`src/rtl/sprite_anim_ctrl.sv`:
```
// Sprite animation controller: button-driven movement, walk/death animation, respawn protection
// and sprite ROM addressing. Define SPRITE_ANIM_BLINK_EN to blink the sprite while protected.
module sprite_anim_ctrl #(
  parameter int unsigned SPR_W     = 16,
  parameter int unsigned SPR_H     = 24,
  parameter int unsigned HB_OFF    = 8,
  parameter int unsigned WALK_FR   = 3,
  parameter int unsigned DEATH_FR  = 4,
  parameter int unsigned MOVE_DIV  = 1200000,
  parameter int unsigned FRAME_DIV = 12500000,
  parameter int unsigned MIN_X     = 48,
  parameter int unsigned MIN_Y     = 24,
  parameter int unsigned MAX_X     = 561,
  parameter int unsigned MAX_Y     = 440,
  parameter int unsigned INIT_X    = 64,
  parameter int unsigned INIT_Y    = 24,
  parameter int unsigned ROM_AW    = 12
) (
  input  logic              clk,
  input  logic              reset,
  input  logic [9:0]        x,
  input  logic [9:0]        y,
  input  logic              L,
  input  logic              R,
  input  logic              U,
  input  logic              D,
  input  logic [1:0]        cd,
  input  logic              blk,
  input  logic              hit,
  input  logic              gameover,
  output logic [9:0]        x_s,
  output logic [9:0]        y_s,
  output logic              spr_on,
  output logic              hb_on,
  output logic [ROM_AW-1:0] rom_addr,
  output logic [1:0]        st,
  output logic              death_done
);

  typedef enum logic [1:0] {
    StAlive   = 2'b00,
    StDying   = 2'b01,
    StRespawn = 2'b10,
    StDead    = 2'b11
  } st_e;

  localparam int unsigned MvW = (MOVE_DIV > 1) ? $clog2(MOVE_DIV) : 1;
  localparam int unsigned FrW = (FRAME_DIV > 1) ? $clog2(FRAME_DIV) : 1;
  localparam int unsigned FW  = (WALK_FR > 1) ? $clog2(WALK_FR) : 1;
  localparam int unsigned DW  = (DEATH_FR > 1) ? $clog2(DEATH_FR) : 1;
  localparam int unsigned PW  = $clog2(4 * FRAME_DIV + 1);

  localparam logic [MvW-1:0] MvMax    = MvW'(MOVE_DIV - 1);
  localparam logic [FrW-1:0] FrMax    = FrW'(FRAME_DIV - 1);
  localparam logic [FW-1:0]  FMax     = FW'(WALK_FR - 1);
  localparam logic [DW-1:0]  DMax     = DW'(DEATH_FR - 1);
  localparam logic [PW-1:0]  ProtInit = PW'(4 * FRAME_DIV);
  localparam logic [9:0]     MinX     = 10'(MIN_X);
  localparam logic [9:0]     MinY     = 10'(MIN_Y);
  localparam logic [9:0]     MaxX     = 10'(MAX_X);
  localparam logic [9:0]     MaxY     = 10'(MAX_Y);
  localparam logic [9:0]     InitX    = 10'(INIT_X);
  localparam logic [9:0]     InitY    = 10'(INIT_Y);

  st_e            st_q, st_d;
  logic [9:0]     x_q, x_d, y_q, y_d;
  logic [MvW-1:0] mv_q, mv_d;
  logic [FrW-1:0] fr_q, fr_d;
  logic [FW-1:0]  f_q, f_d;
  logic [DW-1:0]  dth_q, dth_d;
  logic [PW-1:0]  prot_q, prot_d;
  logic           done_q, done_d;

  logic btn, mv_tick, fr_wrap, blink;

  assign btn     = L | R | U | D;
  assign mv_tick = (mv_q == MvMax);
  assign fr_wrap = (fr_q == FrMax);

  always_comb begin
    st_d   = st_q;
    x_d    = x_q;
    y_d    = y_q;
    mv_d   = mv_q;
    fr_d   = fr_q;
    f_d    = f_q;
    dth_d  = dth_q;
    prot_d = prot_q;
    done_d = 1'b0;
    unique case (st_q)
      StAlive, StRespawn: begin
        if (btn) begin
          mv_d = mv_tick ? '0 : mv_q + MvW'(1);
          fr_d = fr_wrap ? '0 : fr_q + FrW'(1);
          if (fr_wrap) f_d = (f_q == FMax) ? '0 : f_q + FW'(1);
          if (mv_tick && !blk) begin
            unique case (cd)
              2'b00:   if (y_q > MinY) y_d = y_q - 10'd1;
              2'b01:   if (x_q < MaxX) x_d = x_q + 10'd1;
              2'b10:   if (y_q < MaxY) y_d = y_q + 10'd1;
              default: if (x_q > MinX) x_d = x_q - 10'd1;
            endcase
          end
        end else begin
          mv_d = '0;
          fr_d = '0;
          f_d  = '0;
        end
        if (st_q == StRespawn) begin
          prot_d = prot_q - PW'(1);
          if (prot_q <= PW'(1)) begin
            prot_d = '0;
            st_d   = StAlive;
          end
        end
        // hit outranks gameover so the death sequence still plays before DEAD
        if (st_q == StAlive && hit) begin
          st_d  = StDying;
          x_d   = x_q;
          y_d   = y_q;
          mv_d  = '0;
          fr_d  = '0;
          f_d   = '0;
          dth_d = '0;
        end else if (gameover) begin
          st_d   = StDead;
          x_d    = x_q;
          y_d    = y_q;
          mv_d   = '0;
          fr_d   = '0;
          prot_d = '0;
          dth_d  = DMax;
        end
      end
      StDying: begin
        mv_d = '0;
        fr_d = fr_wrap ? '0 : fr_q + FrW'(1);
        if (fr_wrap) begin
          if (dth_q == DMax) begin
            done_d = 1'b1;
            if (gameover) begin
              st_d = StDead;
            end else begin
              st_d   = StRespawn;
              x_d    = InitX;
              y_d    = InitY;
              prot_d = ProtInit;
            end
          end else begin
            dth_d = dth_q + DW'(1);
          end
        end
      end
      default: begin
        mv_d = '0;
        fr_d = '0;
      end
    endcase
  end

  always_ff @(posedge clk) begin
    if (reset) begin
      st_q   <= StAlive;
      x_q    <= InitX;
      y_q    <= InitY;
      mv_q   <= '0;
      fr_q   <= '0;
      f_q    <= '0;
      dth_q  <= '0;
      prot_q <= '0;
      done_q <= 1'b0;
    end else begin
      st_q   <= st_d;
      x_q    <= x_d;
      y_q    <= y_d;
      mv_q   <= mv_d;
      fr_q   <= fr_d;
      f_q    <= f_d;
      dth_q  <= dth_d;
      prot_q <= prot_d;
      done_q <= done_d;
    end
  end

`ifdef SPRITE_ANIM_BLINK_EN
  assign blink = (st_q == StRespawn) && ((32'(prot_q) / FRAME_DIV) % 2 == 1);
`else
  assign blink = 1'b0;
`endif

  logic [31:0] dx, dy, row_idx, col;
  logic        in_x, in_y, in_hb, dying;

  // Offsets wrap to huge values left of / above the sprite, so one unsigned compare suffices.
  always_comb begin
    dx    = 32'(x) - 32'(x_q);
    dy    = 32'(y) - 32'(y_q);
    in_x  = dx < SPR_W;
    in_y  = dy < SPR_H;
    in_hb = (dy >= HB_OFF) && in_y;
    dying = (st_q == StDying) || (st_q == StDead);
    if (dying) begin
      row_idx = 3 * WALK_FR + 32'(dth_q);
    end else begin
      unique case (cd)
        2'b00:   row_idx = 32'(f_q);
        2'b10:   row_idx = 2 * WALK_FR + 32'(f_q);
        default: row_idx = WALK_FR + 32'(f_q);
      endcase
    end
    col      = (cd == 2'b11) ? SPR_W - 1 - dx : dx;
    rom_addr = ROM_AW'((dy + row_idx * SPR_H) * SPR_W + col);
    spr_on   = in_x && in_y && !blink;
    hb_on    = in_x && in_hb && !dying;
  end

  assign x_s        = x_q;
  assign y_s        = y_q;
  assign st         = st_q;
  assign death_done = done_q;

endmodule

```
`config.mk`:
```
export PLATFORM = asap7
export DESIGN_NAME = sprite_anim_ctrl
export DESIGN_NICKNAME = d
export VERILOG_FILES = /design/src/rtl/sprite_anim_ctrl.sv
export SDC_FILE = /design/constraint.sdc
export NUM_CORES = 1
export LEC_CHECK = 0
export BUFFER_PORTS_ARGS = -buffer_cell BUFx2_ASAP7_75t_R
export CAP_MARGIN = 20
export CORE_MARGIN = 2
export CORE_UTILIZATION = 55
export CORNER = TC
export DETAILED_ROUTE_END_ITERATION = 8
export PLACE_DENSITY = 0.79
export REMOVE_ABC_BUFFERS = 1
export SYNTH_ARGS = -nofsm -noshare
export SYNTH_HDL_FRONTEND = slang
export SYNTH_SLANG_ARGS = --single-unit
```
`constraint.sdc`:
```
# times in ps, capacitances in fF
create_clock -name clk -period 805 [get_ports clk]
set_input_delay 161 -clock clk [delete_from_list [all_inputs] [get_ports clk]]
set_output_delay 161 -clock clk [all_outputs]
set_load 1 [all_outputs]
```
==> results.md, run 1 <==
- Outcome: finished clean
- Avg Vias per Cell: 7.37
- I/O pins: 68
- DRC violations left: 0
- Clock Latency Late Sink: 68 ps
- Cell Area, Synth: 105 sq um
- I/O Buffers: 67
- Area Overhead vs Synth: 8.08%
- Max Slew Vio Count: 0
- Total track usage: 0.0721
- Design area: 114 sq um
- Hpwl dp: 1480 um
- Pre-antenna DRT Iters: 4
- Static Leakage: 0.0993 uW
- Type of element launching the critical path: input port
- Yosys synthesis warning count: 1
- Non-Filler Instances: 1016
- Gate power share: 0.459
- Clock Skew: 5.50 ps
- Die Area: 318 sq um
- Largest net degree at the start of global routing: 26
- Reg-to-reg setup timing slack: 271 ps
- # diodes: 0
- Sum Neg Setup Slack: 0 ps
- Total clock sinks: 98
- Routability cong.: 0.567
- Unique masters post-synth: 36
- Routed len/inst: 1.88 um
- Worst slew pin tran: 192 ps
- Compound-cell area share of the yosys netlist: 0.190
- # hold bufs at CTS: 0
- Synthesized-area fraction occupied by adder cells: 0.0465
- Final min period: 796 ps
- Cell Rows: 50
- Worst setup EP type: output port
- CTS buffer count: 9
- Hold Path Stages: 2
- Routed length on M4: 147 um
- Tcrit/Tclk final: 0.989
- Final setup viols: 0
- Share of synthesized cell area in and, or, nand and nor gates: 0.313
- Switching share of power: 0.343
- Worst path required time: 644 ps
- Relative slew slack: 0.399
- Wl on M2: 782 um
- Hold endpoint: prot_q[25]
- Max Fanout on Critical Path: 5
- Clock root cell: BUFx4
- Starting Density: 0.567
- M3 WL: 931 um
- Overall via count from detail_route: 7486
- Critical path class: input port to output port
- Core area: 185 sq um
- Seq/Total Area, Yosys: 0.272
- Final hold violations: 0
- Setup repair after global routing missed its margin: true
- Seq pwr share: 0.340
- TritonCTS clock tree: done
- Share of cells above drive strength 1: 0.377
- Placed Area: 111 sq um
- P per Cell Area: 4180 mW/mm^2
- Clock buffer depth: 2
- Drt initial violations: 228
- Cells on worst reg2reg path: 10
- Die Wd: 17.8 um
- Syn avg cell area: 0.122 sq um
- Min-delay src: prot_q[25]
- Reg-to-Reg Start: fr_q[0]
- Detail Route Antenna Nets: 0
- Die Ht: 17.8 um
- First-pass GRT wire length: 3150 um
- Vias in the first global route: 6837
- Post-synthesis xor/xnor area fraction: 0.119
- Post-Syn Instances: 859
- Hold Slack: 65.3 ps
- Internal: 311 uW
- Maximum vdd drop: 1490 uV
- Fmax: 1.26 GHz
- Total wire length: 1910 um
- CTS clk-pin slew, worst paths: 30 ps
- Worst r2r dst: fr_q[23]
- WP data arrival: 635 ps
- Clock power frac: 0.200
- Synth Register Bits: 98
- Nets: 955
- Sw Pwr: 163 uW
- Htree depth: 3
- Grt ovf: 0
- Dpl cells: 996
- Max Cap Viol: 0
- Hold WC Path Type: register to register
- Largest family of logic cells by synthesized area: simple AND/OR/NAND/NOR gates
[power by group through the flow]
stage                     Sequential [uW]  Clock, uW  Combinational (uW)
after global placement                168          0                 214
final                                 161       95.0                 218
after CTS                             161       96.0                 217
after global routing                  162        100                 229
after detailed placement              168          0                 215
after floorplan                       168          0                 172
[synthesized netlist by cell type]
library cell / number / area, sq um
FAx1: 13 / 2.65
NAND2x1: 57 / 4.99
NOR2x1: 42 / 3.67
AND3x1: 84 / 7.35
OA31x2: 1 / 0.219
AND4x1: 31 / 3.16
DFFHQNx1: 98 / 28.6
AOI221x1: 1 / 0.204
OA211x2: 11 / 1.28
AOI21x1: 19 / 2.22
AO22x1: 2 / 0.262
OA21x2: 59 / 6.02
OAI22x1: 2 / 0.292
AO211x2: 1 / 0.233
BUFx2: 38 / 2.77
OR5x1: 5 / 0.583
OA22x2: 2 / 0.292
AO31x2: 1 / 0.233
OR4x1: 14 / 1.43
XOR2x2: 23 / 3.69
MAJx2: 17 / 2.23
NAND3x1: 3 / 0.481
XNOR2x2: 55 / 8.82
AND2x2: 49 / 4.29
OAI21x1: 13 / 1.52
OR3x1: 38 / 3.32
INVx1: 80 / 3.50
AOI22x1: 4 / 0.583
AND5x1: 6 / 0.700
OA221x2: 2 / 0.467
AO221x1: 9 / 1.31
AO21x1: 40 / 3.50
AO32x1: 5 / 0.583
OR2x2: 26 / 2.27
NOR3x1: 4 / 0.642
AOI211x1: 4 / 0.700
[how the worst max path moves through the flow]
stage,endpoint,slack [ps],startpoint,depth (start not counted)
2_1_floorplan,rom_addr[11],-1,y[0],14
5_1_grt,rom_addr[11],-11,x[0],18
3_5_place_dp,rom_addr[11],-3,y[0],16
6_report,rom_addr[11],9,x[0],18
4_1_cts,rom_addr[11],6,x[1],18
3_3_place_gp,rom_addr[11],2,y[0],16
[area by class of cell]
type | count | area, sq um
clock inverter | 5 | 0.510
inverter | 80 | 3.51
multi-input combinational | 643 | 70.3
fill | 980 | 71.6
timing repair buffer | 79 | 6.18
tap | 100 | 2.92
clock buffer | 11 | 1.56
sequential | 98 | 28.6
[per-stage QoR]
stage,total power (uW),worst slack [ps],utilization
after floorplan,340,-1.24,-
after global placement,381,2.47,0.598
after detailed placement,383,-2.77,0.598
after CTS,474,6.13,0.610
after global routing,492,-11.3,0.613
final,474,8.85,0.613
[routing by layer]
| layer | up-vias | global-route usage | share of wire |
|---|---|---|---|
| M7 | - | 0 | 0 |
| M6 | 0 | 0 | 0 |
| M5 | 0 | 0.0176 | 0.026 |
| M4 | 50 | 0.0177 | 0.077 |
| M3 | 322 | 0.142 | 0.49 |
| M2 | 4067 | 0.172 | 0.41 |
| M1 | 3047 | - | - |
[sequential cells by signal, summed over array words and instances (netlist names)]
name        count
death_done      1
dth_q           2
f_q             2
fr_q           24
mv_q           21
prot_q         26
st              2
x_s            10
y_s            10
[cells by family after synthesis]
family	Yosys count
adder cells (fa/ha/maj)	30
AO/OA/AOI/OAI	176
AND/OR/NAND/NOR	359
XOR/XNOR	78
flip-flops	98
buffers and inverters	118
[critical path, cell delays in order]
cell and delay, ps:
BUFx12f 13, NOR2x2 10, FAx1 25, MAJx2 38
MAJx2 33, XOR2x2 35, NAND2x1 15, XNOR2x2 40
FAx1 21, INVx1 22, FAx1 50, OA211x2 43
AO21x1 18, OAI22x1 17, AO21x1 31, OA21x2 27
AOI22x1 13, BUFx3 20
[cell usage in the layout (no fill, tap or decap), types with 14 or more instances in the layout]
cell,instances
INVx1,79
BUFx2,64
MAJx2,17
AND3x1,84
NAND2x1,57
AND2x2,49
NOR2x1,41
OR4x1,14
OA21x2,59
DFFHQNx1,97
AND4x1,31
AOI21x1,19
OR2x2,26
OR3x1,38
XOR2x2,23
XNOR2x2,55
AO21x1,40
[timing repair]
action | CTS | global route
setup buffers | 1 | 3
cloned | 0 | 0
gates resized for setup | 0 | 10
endpoints found under the setup margin | 1 | 3
pin swaps | 1 | 15
Power figures use the tool's default switching activity.
==> run 2: changes to the inputs <==
--- a/config.mk
+++ b/config.mk
@@ -6,5 +6,4 @@
 export NUM_CORES = 1
 export LEC_CHECK = 0
-export BUFFER_PORTS_ARGS = -buffer_cell BUFx2_ASAP7_75t_R
 export CAP_MARGIN = 20
 export CORE_MARGIN = 2
@@ -12,7 +11,9 @@
 export CORNER = TC
 export DETAILED_ROUTE_END_ITERATION = 8
-export PLACE_DENSITY = 0.79
+export DONT_BUFFER_PORTS = 1
+export PLACE_DENSITY = 0.76
 export REMOVE_ABC_BUFFERS = 1
 export SYNTH_ARGS = -nofsm -noshare
 export SYNTH_HDL_FRONTEND = slang
 export SYNTH_SLANG_ARGS = --single-unit
+export TNS_END_PERCENT = 20
==> constraint.sdc (replaced) <==
# times in ps, capacitances in fF
create_clock -name clk -period 805 [get_ports clk]
set_input_delay 120.75 -clock clk [delete_from_list [all_inputs] [get_ports clk]]
set_output_delay 120.75 -clock clk [all_outputs]
set_load 1 [all_outputs]
==> run 2 against run 1 <==
Against the previous run:
- total power fell by 0.82%
- fmax up 5.1%
- die area stayed put
- non-clock buffer count is 77 lower
- combinational power is 13% lower
- critical path depth down 2
- sequential cell count unchanged
- final cell count is 7.6% lower
- count of clock-buffer cells in the layout up 2
- critical path type is now register to output port
==> results.md, run 2 (same netlist as run 1, synthesis figures left out) <==
- Outcome: finished clean
- Largest registers: prot_q x26, fr_q x24, mv_q x21
- Grt ovf: 0
- Total wire length: 1970 um
- DRC violations left: 0
- First-pass GRT wire length: 3200 um
- Most common cell after layout, fill and taps aside: DFFHQNx1
- Max Fanout on Critical Path: 10
- Relative slew slack: 0.417
- Clock Latency Late Sink: 67 ps
- Reg-to-reg setup timing slack: 265 ps
- Fill count: 982
- Setup ws final: 47.1 ps
- WP data arrival: 637 ps
- Routed len/inst: 2.10 um
- Total track usage: 0.0736
- Reg with most FFs: prot_q
- CTS clk-pin slew, worst paths: 31 ps
- Nets: 878
- Cells on worst reg2reg path: 10
- Reg-to-Reg Start: fr_q[0]
- P per Cell Area: 4340 mW/mm^2
- Detail Route Antenna Nets: 0
- Worst slew pin tran: 186 ps
- Tcrit/Tclk final: 0.941
- Starting Density: 0.567
- Routability cong.: 0.575
- # diodes: 0
- Cell Rows: 50
- Sum Neg Setup Slack: 0 ps
- Worst r2r dst: fr_q[23]
- Avg Vias per Cell: 7.77
- I/O Buffers: 0
- Static Leakage: 0.0926 uW
- Max Cap Viol: 0
- Resized cells post-CTS: 0
- Hpwl dp: 1530 um
- Htree depth: 3
- Min-delay src: reset
- Worst setup EP type: output port
- Fmax: 1.32 GHz
- Hold endpoint: x_s[3]
- I/O pins: 68
- Vias in the first global route: 6822
- Core area: 185 sq um
- Largest net degree at the start of global routing: 26
- # hold bufs at CTS: 0
- Die Wd: 17.8 um
- Maximum vdd drop: 1620 uV
- Worst path required time: 684 ps
- Setup repair after global routing missed its margin: false
- Max Slew Vio Count: 0
- DP Worst Slack: 114 ps
- Hold Slack: 46.2 ps
- Drt initial violations: 150
- Max FFs per register: 26
- Total clock sinks: 98
- CTS buffer count: 9
- Area Overhead vs Synth: 3.12%
- Clock buffer depth: 2
- Share of cells above drive strength 1: 0.316
- Critical path class: register to output port
- Die Area: 318 sq um
- Post-CTS setup buffer count: 0
- Clock root cell: BUFx4
- TritonCTS clock tree: done
- Overall via count from detail_route: 7300
- Final setup viols: 0
- Pre-antenna DRT Iters: 4
- Die Ht: 17.8 um
- Hold WC Path Type: input port to register
- Final hold violations: 0
- Commonest non-fill, non-tap cells in the layout: 98 x DFFHQNx1, 84 x AND3x1, 80 x INVx1
- Clock Skew: 5.19 ps
- Type of element launching the critical path: register
- Final min period: 758 ps
- Hold Path Stages: 1
[run 2: changes by cell type in the layout (fill, tap and decap cells not counted), sizes merged]
cell	delta
BUF	-75
INV	-3
CKINVDC	+1
[run 2: cell type report]
cell class | instances | area (sq um) | area share
multi-input cells | 643 | 70.2 | 0.648
flip-flops and latches | 98 | 28.6 | 0.264
inverters | 80 | 3.50 | 0.0323
well taps | 100 | 2.92 | 0.0269
clock buffers | 13 | 2.43 | 0.0225
clock inverters | 3 | 0.525 | 0.00485
repair buffers | 2 | 0.175 | 0.00162
[run 2: worst max-delay path, cell delays in order, from the launching register on]
cell and delay, ps:
DFFHQNx1 98, NOR2x1 33, FAx1 39, MAJx2 33, MAJx2 27, XOR2x2 36, NAND2x1 19, XNOR2x2 38
FAx1 21, INVx1 20, FAx1 49, OA211x2 44, AO21x1 19, OAI22x1 18, AO21x1 30, OA21x2 27
AOI22x1 16
[run 2: metrics by stage]
| step | power (uW) | instances | utilization | instance area, sq um |
|---|---|---|---|---|
| 2_1_floorplan | 340 | 821 | - | 102 |
| 3_3_place_gp | 356 | 923 | 0.569 | 105 |
| 3_5_place_dp | 360 | 923 | 0.569 | 105 |
| 4_1_cts | 472 | 939 | 0.585 | 108 |
| 5_1_grt | 486 | 939 | 0.585 | 108 |
| 6_report | 470 | 939 | 0.585 | 108 |
[run 2: metal layers]
layer / global-route usage / routed length [um] / share of wire / vias up
M1: - / - / - / 2893
M2: 0.156 / 740 / 0.38 / 4011
M3: 0.159 / 1020 / 0.52 / 349
M4: 0.0222 / 161 / 0.082 / 47
M5: 0.0182 / 50 / 0.025 / 0
M6: 0 / 0 / 0 / 0
M7: 0 / 0 / 0 / -
[run 2: where the power goes]
group | switching (uW) | leakage (uW) | internal, uW
combinational | 91.7 | 0.0671 | 98.6
sequential | 10.5 | 0.0216 | 152
clock | 53.0 | 0.00393 | 64.9
[run 2: worst max path at each step]
stage	endpoint	cells after the start	start
6_report	rom_addr[11]	16	x_s[0]
3_5_place_dp	rom_addr[11]	16	x[0]
2_1_floorplan	rom_addr[11]	12	st[0]
5_1_grt	rom_addr[11]	16	x_s[0]
4_1_cts	rom_addr[11]	16	x_s[0]
3_3_place_gp	rom_addr[11]	16	x[0]
==> run 3: changes to the inputs <==
Settings changed: CORE_UTILIZATION 55 to 58, PLACE_DENSITY 0.76 to 0.79.
==> run 3 against run 2 <==
Against the previous run:
- sequential power is essentially flat
- core utilization grew 2.2 points
- sequential share of layout area grew 0.18 points
- total power shrank 5.7%
- sequential cell count is the same
- combinational power is essentially flat
- largest cell class unchanged
- highest routed layer unchanged
- via count grew 1.0%
- non-clock buffer count grew 2
- critical path depth is the same
- die area shrank 4.0%
- setup slack gained 3.0 ps
==> results.md, run 3 (same netlist as run 1, synthesis figures left out) <==
- Outcome: finished clean
- Cell Rows: 49
- Overall via count from detail_route: 7376
- Avg Vias per Cell: 7.86
- Total track usage: 0.0770
- Core area: 177 sq um
- Total clock sinks: 98
- Setup ws final: 50.2 ps
- Nets: 880
- Largest net degree at the start of global routing: 26
- Gr busiest metal: M3
- Routability cong.: 0.578
- Hpwl dp: 1530 um
- Clock root cell: BUFx4
- Htree depth: 3
- Clock Skew: 5.31 ps
- Maximum vdd drop: 1170 uV
- I/O Buffers: 0
- Fill count: 863
- Die Wd: 17.5 um
- Type of element launching the critical path: register
- CTS buffer count: 9
- TritonCTS clock tree: done
- Worst slew pin tran: 181 ps
- Area Overhead vs Synth: 2.43%
- Worst setup EP type: output port
- # hold bufs at CTS: 0
- M3 GRT Util: 0.168
- DP Worst Slack: 44.0 ps
- Max FFs per register: 26
- Relative slew slack: 0.433
- Sum Neg Setup Slack: 0 ps
- Total wire length: 1970 um
- CTS clk-pin slew, worst paths: 29 ps
- First-pass GRT wire length: 3180 um
- Reg with most FFs: prot_q
- Hold WC Path Type: input port to register
- Final hold violations: 0
- Max Cap Viol: 0
- Tcrit/Tclk final: 0.938
- WP data arrival: 634 ps
- # diodes: 0
- Final setup viols: 0
- Detail Route Antenna Nets: 0
- Critical path class: register to output port
- GR Layer Usage M4: 0.0303
- Setup repair after global routing missed its margin: false
- Static Leakage: 0.0914 uW
- Max Slew Vio Count: 0
- Resized cells post-CTS: 0
- P per Cell Area: 4120 mW/mm^2
- Most common cell after layout, fill and taps aside: DFFHQNx1
- Design Power: 444 uW
- DRC violations left: 0
- Non-Filler Instances: 939
- Fmax: 1.32 GHz
- Clock buffer depth: 2
- Routed len/inst: 2.09 um
- Dpl cells: 921
- Pre-antenna DRT Iters: 6
- Largest registers: prot_q x26, fr_q x24, mv_q x21
- Die Ht: 17.5 um
- Commonest non-fill, non-tap cells in the layout: 98 x DFFHQNx1, 84 x AND3x1, 80 x INVx1
- Die Area: 305 sq um
- Post-Route Utilization: 0.607
- Worst path required time: 684 ps
- Vias in the first global route: 6906
- I/O pins: 68
- GR Util M2: 0.156
- Starting Density: 0.593
- Share of cells above drive strength 1: 0.317
- Max Fanout on Critical Path: 10
- Final min period: 755 ps
- Grt ovf: 0
- Clock Latency Late Sink: 67 ps
- Drt initial violations: 214
run 3: layer usage:
layer | share of wire | vias to the layer above | wire, um
M1 | - | 2898 | -
M2 | 0.36 | 4037 | 698
M3 | 0.53 | 389 | 1030
M4 | 0.096 | 52 | 189
M5 | 0.023 | 0 | 45
M6 | 0 | 0 | 0
M7 | 0 | - | 0
run 3: cell type report:
cell class | count | area [sq um] | area share
multi-input cells | 643 | 70.2 | 0.652
flip-flops and latches | 98 | 28.6 | 0.266
repair buffers | 4 | 0.350 | 0.00325
clock inverters | 4 | 0.569 | 0.00528
clock buffers | 12 | 1.55 | 0.0144
well taps | 98 | 2.86 | 0.0266
inverters | 80 | 3.50 | 0.0325
run 3: stage by stage:
stage | cell area [sq um] | hold slack [ps]
after floorplan | 102 | 61.5
after global placement | 105 | 64.1
after detailed placement | 105 | 65.5
after CTS | 108 | 42.7
after global routing | 108 | 36.8
final | 108 | 43.6
run 3: where the power goes:
group	leakage, uW	internal, uW	switching [uW]
Clock	0.00242	38.8	50.3
Combinational	0.0674	100	92.3
Sequential	0.0216	152	10.3
run 3: what timing repair did:
item | in CTS | in global routing
setup endpoints to repair | 1 | 0
setup buffers | 2 | 0
endpoints found under the hold margin | 0 | 0
run 3: worst paths after layout:
kind               from      endpoint  slack (ps)  depth (start not counted)
max              x_s[0]  rom_addr[11]          50                         16
max reg2reg     fr_q[0]      fr_q[23]         272                         10
min reg2reg  prot_q[25]    prot_q[25]          65                          2
min               reset        x_s[3]          44                          1
run 3: worst max-delay path: stages, from the launching register on:
cell	delay, ps
DFFHQNx1	96
NOR2x1	33
FAx1	40
MAJx2	34
MAJx2	28
XOR2x2	36
NAND2x1	18
XNOR2x2	38
FAx1	21
INVx1	20
FAx1	48
OA211x2	43
AO21x1	19
OAI22x1	18
AO21x1	31
OA21x2	28
AOI22x1	16
